**config.mk**
```make
export PLATFORM = ihp-sg13g2
export DESIGN_NAME = memory_arbiter
export DESIGN_NICKNAME = d
export VERILOG_FILES = /design/src/rtl/cpu_types_pkg.sv /design/src/rtl/memory_arbiter.sv
export SDC_FILE = /design/constraint.sdc
export NUM_CORES = 1
export LEC_CHECK = 0
export ABC_AREA = 1
export BUFFER_PORTS_ARGS = -buffer_cell sg13g2_buf_2
export CAP_MARGIN = 20
export CORE_MARGIN = 22
export CORE_UTILIZATION = 33
export CTS_CLUSTER_DIAMETER = 80
export CTS_CLUSTER_SIZE = 7
export DETAILED_ROUTE_END_ITERATION = 10
export PLACE_DENSITY_LB_ADDON = 0.15
export RECOVER_POWER = 25
export SLEW_MARGIN = 20
export SYNTH_ARGS = -nofsm -noshare
export SYNTH_HDL_FRONTEND = slang
export SYNTH_SLANG_ARGS = --single-unit
export TNS_END_PERCENT = 1
```
**constraint.sdc**
```tcl
create_clock -name CLK -period 1.95 [get_ports CLK]
set_input_delay 0.2925 -clock CLK [delete_from_list [all_inputs] [get_ports CLK]]
set_output_delay 0.2925 -clock CLK [all_outputs]
set_load 0.05 [all_outputs]
```
**src/rtl/cpu_types_pkg.sv**
```systemverilog
// Shared CPU types: RAM handshake state, machine word and arbiter state.
package cpu_types_pkg;

    typedef logic [31:0] word_t;

    typedef enum logic [1:0] {
        FREE   = 2'd0,
        BUSY   = 2'd1,
        ACCESS = 2'd2,
        ERROR  = 2'd3
    } ramstate_t;

    typedef enum logic [1:0] {
        IDLE  = 2'd0,
        ISERV = 2'd1,
        DSERV = 2'd2
    } arb_state_t;

endpackage

```
**src/rtl/memory_arbiter.sv**
```systemverilog
// Single-port RAM arbiter: data has priority over instruction fetch, and a bounded
// streak of data grants forces an instruction grant so fetch cannot starve.
module memory_arbiter
    import cpu_types_pkg::*;
#(
    parameter int unsigned DSTREAK_MAX = 4
) (
    input  logic        CLK,
    input  logic        RST,
    input  logic        iREN,
    input  logic [31:0] iaddr,
    output logic        iwait,
    output logic [31:0] iload,
    input  logic        dREN,
    input  logic        dWEN,
    input  logic [31:0] daddr,
    input  logic [31:0] dstore,
    output logic        dwait,
    output logic [31:0] dload,
    output logic        ramREN,
    output logic        ramWEN,
    output logic [31:0] ramaddr,
    output logic [31:0] ramstore,
    input  logic [31:0] ramload,
    input  logic [1:0]  ramstate
);

    localparam int unsigned StreakW = $clog2(DSTREAK_MAX + 1);
    localparam logic [StreakW-1:0] StreakMax = StreakW'(DSTREAK_MAX);

    arb_state_t         state_q, state_d;
    logic [StreakW-1:0] streak_q, streak_d;
    ramstate_t          rs;
    logic               d_req;
    logic               force_i;
    logic               xfer_end;

    assign rs       = ramstate_t'(ramstate);
    assign d_req    = dREN | dWEN;
    assign force_i  = iREN && (streak_q == StreakMax);
    // ERROR ends the attempt like ACCESS does; the held request is simply re-arbitrated.
    assign xfer_end = (rs == ACCESS) || (rs == ERROR);

    // Next-state and streak update: arbitrate in IDLE, leave a serving state on end or withdrawal.
    always_comb begin
        state_d  = state_q;
        streak_d = streak_q;
        unique case (state_q)
            IDLE: begin
                if (d_req && !force_i) begin
                    state_d = DSERV;
                    if (iREN) begin
                        if (streak_q != StreakMax) streak_d = streak_q + 1'b1;
                    end else begin
                        streak_d = '0;
                    end
                end else if (iREN) begin
                    state_d  = ISERV;
                    streak_d = '0;
                end
            end
            ISERV: if (!iREN || xfer_end) state_d = IDLE;
            DSERV: if (!d_req || xfer_end) state_d = IDLE;
            default: state_d = IDLE;
        endcase
    end

    // State and streak registers; reset drops any pending access immediately.
    always_ff @(posedge CLK or posedge RST) begin
        if (RST) begin
            state_q  <= IDLE;
            streak_q <= '0;
        end else begin
            state_q  <= state_d;
            streak_q <= streak_d;
        end
    end

    // RAM strobes and per-side wait/load, combinational from state and live inputs.
    always_comb begin
        ramREN   = 1'b0;
        ramWEN   = 1'b0;
        ramaddr  = '0;
        ramstore = '0;
        iwait    = 1'b1;
        iload    = '0;
        dwait    = 1'b1;
        dload    = '0;
        unique case (state_q)
            ISERV: begin
                ramREN  = 1'b1;
                ramaddr = iaddr;
                // A withdrawn request never completes, even if RAM says ACCESS.
                if (iREN && rs == ACCESS) begin
                    iwait = 1'b0;
                    iload = ramload;
                end
            end
            DSERV: begin
                ramaddr = daddr;
                if (dWEN) begin
                    ramWEN   = 1'b1;
                    ramstore = dstore;
                end else begin
                    ramREN = 1'b1;
                end
                if (d_req && rs == ACCESS) begin
                    dwait = 1'b0;
                    dload = ramload;
                end
            end
            default: ;
        endcase
    end

endmodule

```
==> results of run 1 <==
## Yosys cell counts (2+ instances only)
library cell | instances | area, sq um
sg13g2_buf_1 | 6 | 43.5
sg13g2_nand4_1 | 5 | 54.4
sg13g2_nor2b_1 | 33 | 299
sg13g2_buf_2 | 5 | 45.4
sg13g2_inv_1 | 79 | 430
sg13g2_a21oi_1 | 2 | 18.1
sg13g2_buf_4 | 6 | 87.1
sg13g2_o21ai_1 | 36 | 327
sg13g2_dfrbpq_1 | 5 | 245
sg13g2_nand3_1 | 3 | 27.2
sg13g2_nand2_1 | 44 | 319
sg13g2_nor2_1 | 68 | 494
## per-layer routing
layer | vias to the layer above | wire length, microns | GRT usage
Metal1 | 1414 | - | -
Metal2 | 1144 | 7110 | 0.254
Metal3 | 51 | 7570 | 0.209
Metal4 | 0 | 226 | 0
Metal5 | - | 0 | 0
## registers in the layout, summed over array words and instances (netlist names)
| signal | cells |
|---|---|
| streak_q | 3 |
| state_q | 2 |
## cell families after synthesis
group	synth area share
simple gates	0.502
buf+inv	0.251
compound gates	0.146
flops	0.100
## metrics by stage
| stage | instance area [sq um] | total power, W | util | setup slack [ns] |
|---|---|---|---|---|
| 6_report | 4860 | 0.00175 | 0.685 | 0.265 |
| 3_3_place_gp | 4870 | 0.00169 | 0.685 | 0.330 |
| 3_5_place_dp | 4870 | 0.00170 | 0.685 | 0.275 |
| 2_1_floorplan | 2440 | 0.00120 | - | 0.337 |
| 5_1_grt | 4860 | 0.00183 | 0.685 | 0.133 |
| 4_1_cts | 4920 | 0.00179 | 0.692 | 0.262 |
## path summary, 6_finish.rpt
check	cells after the start	startpoint	end
min in group asynchronous	2	RST	streak_q[2]
worst max-delay path	8	dWEN	dload[23]
worst min-delay path	2	streak_q[0]	streak_q[0]
worst max register to register	6	state_q[1]	state_q[1]
worst min register to register	2	streak_q[0]	streak_q[0]
max in group asynchronous	2	RST	state_q[0]
## layout by cell type (no fill, tap or decap), types with 2 or more instances in the layout
master | synthesis | final
sg13g2_nand3_1 | 3 | 3
sg13g2_nand2_1 | 44 | 45
sg13g2_o21ai_1 | 36 | 36
sg13g2_buf_1 | 6 | 52
sg13g2_nand4_1 | 5 | 5
sg13g2_a21oi_1 | 2 | 2
sg13g2_nor2b_1 | 33 | 33
sg13g2_inv_1 | 79 | 80
sg13g2_buf_4 | 6 | 3
sg13g2_buf_2 | 5 | 240
sg13g2_nor2_1 | 68 | 68
sg13g2_dfrbpq_1 | 5 | 5
## worst max-delay path, delay by kind of cell
kind | cells | cell delay, ns
and+or+nand+nor | 3 | 0.49
buffers and inverters | 5 | 0.62
## power by group
part | switching (W) | internal, W
clock network | 0.0000262 | 0.0000574
logic | 0.00108 | 0.000376
registers | 0.0000201 | 0.000188
## area by class of cell
class | instances | area [sq um]
timing repair buffer | 292 | 2550
fill | 399 | 2240
multi-input combinational | 195 | 1580
inverter | 80 | 437
sequential | 5 | 245
clock buffer | 3 | 43.5
clock inverter | 1 | 5.44
==> results_dict.tcl, run 1 <==
set metrics [dict create \
    ant_nets 0 \
    tritoncts "built" \
    floorplan.initialDensity 0.343 \
    critPathKind "input port to primary output" \
    cts.hold.buffers_added 0 \
    fp.dieH_microns 130 \
    ys_ff_latch 5 \
    clkLatencyLatePin_ns 0.16 \
    worstPathArrival_ns 1.39 \
    syn-cell-area_sq_um 2440 \
    number_of_buffers_inserted_during_clock_tree_synthesis 3 \
    drt-vias-per-instance 4.53 \
    skew_ns 0.00225 \
    finalCriticalPeriod_ns 1.68 \
    wirelength_microns 14900 \
    syn-mean-instance-area_sq_um 8.22 \
    timing.hold.worst.class "flop to flop" \
    grt_setup_unrepaired "false" \
    layout-drive-gt1-share 0.425 \
    power_density_nw_per_um2 359 \
    fanout_violations 0 \
    gp_congestion 0.676 \
    number_of_hold_violations_in_the_final_report 0 \
    critPathSlowestCell "sg13g2_nand4_1" \
    dp.final_hpwl_microns 14000 \
    stdcell_count 576 \
    timing_worst_slew_pin_value_ns 0.330 \
    synth-main-ff-cell "sg13g2_dfrbpq_1" \
    maximum_frequency_from_static_timing_analysis_ghz 0.593 \
    p_leak_nw 176 \
    worst_path_most_repeated_cell "sg13g2_buf_1" \
    rrSetupSlack_ns 0.95 \
    post-cts-setup-buffer-count 0 \
    htreeDepth 1 \
    cts-root-buf "sg13g2_buf_4" \
    vias 2609 \
    post_synth_num_cell_types 17 \
    num_rows 22 \
    synth.yosys.seq_area_share 0.100 \
    insertedDiodeCount 0 \
    worst_hold_slack_ns 0.309 \
    initial_antenna_violation_count 0 \
    worstSetupStartpointType "input port" \
    setup_tns_ns 0 \
    dieArea_sq_um 16900 \
    cts.reportedPaths.clkPinSlew_ns 0.03 \
    remaining_drc_errors 0 \
    top_level_ports 267 \
    vdd_ir_drop_max_v 0.00502 \
    grt-ovfl-total 0 \
    syn-instance-count 297 \
    n_tap_cell 0 \
    maximum_cell_stage_delay_along_the_critical_path_ns 0.31 \
    worst_setup_path_end_kind "primary output" \
    slew_headroom 0.868 \
    grt_first_pass_wirelength_microns 20900 \
    data_required_time_of_the_worst_path_ns 1.66 \
    finalSetupViolations 0 \
    synthesis.nets 432 \
    final_min_period_over_clock_period 0.864 \
    grt_pass1_vias 2590 \
    crit_path_max_fanout 8 \
    globalRouteTotalUtil 0.115 \
    crit_chain "buf_1 -> nor2_1 -> inv_1 -> nand4_1 -> buf_1 -> buf_1 -> nor2_1 -> buf_2" \
    core_area_sq_um 7110 \
    cts-resized-gates 0 \
    timing_max_transition_violations_final 0 \
    avgRoutedWirePerCell_microns 25.9 \
    i_o_buffers 266 \
    result_of_the_run "finished, final reports clean" \
    drv.max_cap_violation_count 0 \
    ys.warnings.count 1 \
    initialDrtViolationCount 97 \
    floorplan.die.width_microns 130 \
    tritoncts_num_sinks 5 \
    placedCellCount 572 \
    number_of_iterations_in_the_first_detailed_routing_pass 4 \
    maximum_number_of_pins_on_one_net_before_global_route_repair 9 \
    synthToLayoutAreaGrowth_pct 99.3 \
    cts_buffer_depth 2 \
    nNetsFinal 712 \
]
(Power assumes the default switching activity.)
==> run 2: changes to the inputs <==
Settings changed: CTS_BUF_LIST set to sg13g2_buf_2 sg13g2_buf_4 sg13g2_buf_8, PLACE_DENSITY set to 0.95, PLACE_DENSITY_LB_ADDON 0.15 to not set.
==> run 2 against run 1 <==
- cell count is 0.35% higher
- total power is 0.88% higher
- flip-flop and latch count unchanged
- non-clock buffer count grew 2
- critical path type is now flop to primary output
- critical endpoint is now dload[2]
==> results_dict.tcl, run 2 (synthesis gave the netlist of run 1 again) <==
set metrics [dict create \
    number_of_iterations_in_the_first_detailed_routing_pass 4 \
    avgRoutedWirePerCell_microns 25.9 \
    worst_path_most_repeated_cell "sg13g2_buf_1" \
    mostFrequentLayoutCells "sg13g2_buf_2, sg13g2_inv_1, sg13g2_nor2_1, sg13g2_buf_1, sg13g2_nand2_1" \
    r2r-start "state_q[1]" \
    critPathKind "flop to primary output" \
    setup.worst_path.start "state_q[1]" \
    crit_chain "nand2_1 -> inv_1 -> nand4_1 -> buf_4 -> buf_1 -> buf_1 -> nor2_1 -> buf_2" \
    postLayoutCellArea_sq_um 4890 \
    fanout_violations 0 \
    top_level_ports 267 \
    worst_setup_path_end_kind "primary output" \
    result_of_the_run "finished, final reports clean" \
    cts_buffer_depth 2 \
    floorplan.die.width_microns 130 \
    vias 2690 \
    synthToLayoutAreaGrowth_pct 100 \
    largest_register_ffs 3 \
    startpoint_of_the_tightest_hold_check_path "streak_q[1]" \
    grt_setup_unrepaired "false" \
    timing_worst_slew_pin_value_ns 0.342 \
    critPathSlowestCell "sg13g2_dfrbpq_1" \
    power_density_nw_per_um2 361 \
    p_leak_nw 177 \
    timing.hold.worst.class "flop to flop" \
    maximum_frequency_from_static_timing_analysis_ghz 0.593 \
    dp.final_hpwl_microns 13900 \
    placedCellCount 571 \
    insertedDiodeCount 0 \
    setup_tns_ns 0 \
    maximum_cell_stage_delay_along_the_critical_path_ns 0.23 \
    cts.hold.buffers_added 0 \
    cts.reportedPaths.clkPinSlew_ns 0.03 \
    globalRouteTotalUtil 0.113 \
    htreeDepth 1 \
    worstPathArrival_ns 1.39 \
    ant_nets 0 \
    crit_path_max_fanout 8 \
    vdd_ir_drop_max_v 0.00328 \
    worstSetupStartpointType "flop" \
    stdcell_count 578 \
    cts-root-buf "sg13g2_buf_4" \
    drv.max_cap_violation_count 0 \
    dieArea_sq_um 16900 \
    fp.dieH_microns 130 \
    grt_pass1_vias 2524 \
    wirelength_microns 15000 \
    slew_headroom 0.863 \
    nNetsFinal 714 \
    remaining_drc_errors 0 \
    most_common_library_cell_in_the_layout_ignoring_fill_and_taps "sg13g2_buf_2" \
    regMostFlops "streak_q" \
    finalCriticalPeriod_ns 1.69 \
    initialDrtViolationCount 103 \
    floorplan.initialDensity 0.343 \
    final_min_period_over_clock_period 0.865 \
    core_area_sq_um 7110 \
    rrSetupSlack_ns 0.94 \
    number_of_buffers_inserted_during_clock_tree_synthesis 3 \
    initial_antenna_violation_count 0 \
    detailroute.wirelength.metal4_microns 499 \
    finalSetupViolations 0 \
    clkLatencyLatePin_ns 0.16 \
    maximum_number_of_pins_on_one_net_before_global_route_repair 9 \
    n_tap_cell 0 \
    top_regs "streak_q (3), state_q (2)" \
    layout-drive-gt1-share 0.426 \
    tritoncts "built" \
    cts-resized-gates 0 \
    detail_route.wirelength.metal2_microns 7000 \
    gp_congestion 0.661 \
    data_required_time_of_the_worst_path_ns 1.66 \
    critical_path_buf_inv_count 5 \
    drt-vias-per-instance 4.65 \
    number_of_hold_violations_in_the_final_report 0 \
    critPathTopFamily "buffers and inverters" \
    placed_cell_area_sq_um 4860 \
    i_o_buffers 266 \
    grt-ovfl-total 0 \
    routed.top_layer "Metal5" \
    metal3_length_microns 7480 \
    tritoncts_num_sinks 5 \
    skew_ns 0.00279 \
    grt_first_pass_wirelength_microns 20600 \
    num_rows 22 \
    timing_max_transition_violations_final 0 \
]
run 2: cell type report:
cell class | instances | area [sq um]
fill | 390 | 2220
multi-input combinational | 195 | 1580
clock inverter | 1 | 5.44
inverter | 80 | 437
clock buffer | 3 | 43.5
timing repair buffer | 294 | 2580
sequential | 5 | 245
run 2: worst paths after layout:
| kind | cells after the start | endpoint |
|---|---|---|
| min in group asynchronous | 2 | streak_q[1] |
| max in group asynchronous | 2 | state_q[1] |
| worst max-delay path | 8 | dload[2] |
| worst min register to register | 2 | streak_q[1] |
| worst min-delay path | 2 | streak_q[1] |
| worst max register to register | 5 | state_q[1] |
run 2: worst register-to-register path, delay by kind of cell (launching register included):
family | cells | stage delay [ns]
AND/OR/NAND/NOR | 3 | 0.35
AO/OA/AOI/OAI | 1 | 0.13
buffers and inverters | 1 | 0.18
flip-flops | 1 | 0.23
run 2: repair_timing:
action | in CTS | in global routing
endpoints found under the setup margin | 0 | 1
hold endpoints to repair | 0 | 0
setup buffers | 0 | 3
run 2: metrics by stage:
step / worst slack (ns) / utilization / hold WS, ns / power (W)
2_1_floorplan: 0.337 / - / 0.279 / 0.00120
3_3_place_gp: 0.305 / 0.684 / 0.297 / 0.00167
3_5_place_dp: 0.246 / 0.684 / 0.306 / 0.00170
4_1_cts: 0.145 / 0.691 / 0.317 / 0.00179
5_1_grt: 0.134 / 0.688 / 0.336 / 0.00185
6_report: 0.263 / 0.688 / 0.315 / 0.00176
run 2: per-layer routing:
metal,vias up,GRT usage
Metal2,1192,0.259
Metal5,-,0
Metal3,79,0.199
Metal1,1417,-
Metal4,2,0.00354
run 2: report_power, final:
| group | switching (W) | internal (W) |
|---|---|---|
| Combinational | 0.00108 | 0.000384 |
| Clock | 0.0000308 | 0.0000576 |
| Sequential | 0.0000211 | 0.000188 |
| Total | 0.00113 | 0.000629 |
==> run 3: changes to the inputs <==
Settings changed: CORE_MARGIN 22 to 20, CORE_UTILIZATION 33 to 31.
Clock period 1.95 ns to 1.8 ns, I/O delays scaled along.
==> run 3 against run 2 <==
- sequential share of layout area about the same
- flip-flop and latch count unchanged
- clock power rose by 2%
- count of clock-buffer cells in the layout unchanged
- wire length shrank 0.48%
- highest routed layer is now Metal4
==> results_dict.tcl, run 3 (synthesis gave the netlist of run 1 again) <==
set metrics [dict create \
    insertedDiodeCount 0 \
    synthToLayoutAreaGrowth_pct 99.3 \
    mostFrequentLayoutCells "sg13g2_buf_2, sg13g2_inv_1, sg13g2_nor2_1, sg13g2_buf_1, sg13g2_nand2_1" \
    top_level_ports 267 \
    initialDrtViolationCount 184 \
    worstSetupStartpointType "flop" \
    setup_tns_ns 0 \
    power.clock.fraction 0.048 \
    number_of_buffers_inserted_during_clock_tree_synthesis 3 \
    grt_first_pass_wirelength_microns 19800 \
    finalCriticalPeriod_ns 1.64 \
    result_of_the_run "finished, final reports clean" \
    stdcell_count 575 \
    core_area_sq_um 7340 \
    post-cts-setup-buffer-count 0 \
    slew_headroom 0.867 \
    cts-root-buf "sg13g2_buf_4" \
    largest_register_ffs 3 \
    detail_route.wirelength.metal2_microns 6940 \
    top_regs "streak_q (3), state_q (2)" \
    final_min_period_over_clock_period 0.912 \
    clkLatencyLatePin_ns 0.16 \
    num_rows 22 \
    wirelength_microns 14900 \
    number_of_iterations_in_the_first_detailed_routing_pass 4 \
    cts_buffer_depth 2 \
    i_o_buffers 266 \
    layout_setup_ws_ns 0.158 \
    maximum_frequency_from_static_timing_analysis_ghz 0.609 \
    dieArea_sq_um 16600 \
    critPathKind "flop to primary output" \
    grt_setup_unrepaired "false" \
    maximum_number_of_pins_on_one_net_before_global_route_repair 9 \
    fin_util 0.662 \
    finalSetupViolations 0 \
    initial_antenna_violation_count 0 \
    worst_setup_path_end_kind "primary output" \
    grt-ovfl-total 0 \
    worstPathArrival_ns 1.37 \
    cts-resized-gates 0 \
    power.switching_fraction 0.644 \
    placedCellCount 571 \
    htreeDepth 1 \
    p_leak_nw 191 \
    timing_worst_slew_pin_value_ns 0.333 \
    cts.hold.buffers_added 0 \
    metal3_length_microns 7510 \
    dp.final_hpwl_microns 13900 \
    vdd_ir_drop_max_v 0.00417 \
    nNetsFinal 711 \
    floorplan.initialDensity 0.332 \
    ff_latch_area_sq_um 245 \
    skew_ns 0.00263 \
    power.sequential.fraction 0.120 \
    drv.max_cap_violation_count 0 \
    globalRouteTotalUtil 0.114 \
    multi_input_area_sq_um 1580 \
    regMostFlops "streak_q" \
    n_tap_cell 0 \
    avgRoutedWirePerCell_microns 25.9 \
    tritoncts "built" \
    gp_congestion 0.664 \
    fp.dieH_microns 129 \
    vias 2700 \
    timing.hold.worst.class "flop to flop" \
    ant_nets 0 \
    cts.reportedPaths.clkPinSlew_ns 0.03 \
    fanout_violations 0 \
    comb_power_share 0.832 \
    most_common_library_cell_in_the_layout_ignoring_fill_and_taps "sg13g2_buf_2" \
    floorplan.die.width_microns 129 \
    grt_pass1_vias 2487 \
    layout-drive-gt1-share 0.430 \
    detailroute.wirelength.metal4_microns 462 \
    timing_max_transition_violations_final 0 \
    remaining_drc_errors 0 \
    placement.setup.worst_slack_ns 0.296 \
    drt-vias-per-instance 4.70 \
    power_density_nw_per_um2 391 \
    data_required_time_of_the_worst_path_ns 1.53 \
    fill_cells 421 \
    netSwitchingPower_w 0.00123 \
    placed_cell_area_sq_um 4860 \
    internal_power_w 0.000676 \
    crit_path_max_fanout 8 \
    tritoncts_num_sinks 5 \
    number_of_hold_violations_in_the_final_report 0 \
    postLayoutCellArea_sq_um 4860 \
]
## run 3: cell types whose count changed in the layout (fill, tap and decap cells not counted)
cell,change
sg13g2_buf_1,-3
sg13g2_buf_2,+1
sg13g2_buf_4,-1
sg13g2_nand2_1,-1
sg13g2_nand2_2,+1
## run 3: final timing paths
| check | endpoint | slack, ns | from | cells after the start |
|---|---|---|---|---|
| max in group asynchronous | streak_q[2] | 1.36 | RST | 2 |
| max | iload[12] | 0.16 | state_q[0] | 6 |
| max reg2reg | state_q[1] | 0.83 | state_q[0] | 7 |
| min reg2reg | streak_q[1] | 0.32 | streak_q[1] | 2 |
| min | streak_q[1] | 0.32 | streak_q[1] | 2 |
| min in group asynchronous | streak_q[0] | 0.41 | RST | 2 |
## run 3: layer usage
metal,part of all wire,vias to the layer above,GRT usage
Metal1,-,1415,-
Metal2,0.47,1215,0.271
Metal3,0.50,70,0.192
Metal4,0.031,0,0.00347
Metal5,0,-,0
## run 3: area by class of cell
class,count,share of cell area
repair buffers,291,0.524
multi-input cells,195,0.325
inverters,80,0.0899
clock inverters,1,0.00112
flip-flops and latches,5,0.0504
clock buffers,3,0.00896
## run 3: power by group through the flow
stage	clock network (W)	logic, W	registers [W]
after floorplan	0	0.00107	0.000223
after global placement	0	0.00157	0.000226
after detailed placement	0	0.00160	0.000230
after CTS	0.0000921	0.00161	0.000228
after global routing	0.0000985	0.00166	0.000231
final	0.0000904	0.00158	0.000228
## run 3: critical path, stage by stage, from the launching register on
cell and delay (ns):
sg13g2_dfrbpq_1 0.21, sg13g2_inv_2 0.05, sg13g2_nor2_2 0.15, sg13g2_nand4_1 0.34, sg13g2_buf_1 0.23, sg13g2_nor2_1 0.08
sg13g2_buf_2 0.17
## run 3: stage by stage
stage	total power (W)	hold WS, ns
after floorplan	0.00130	0.279
after global placement	0.00180	0.295
after detailed placement	0.00183	0.308
after CTS	0.00193	0.325
after global routing	0.00199	0.346
final	0.00190	0.321
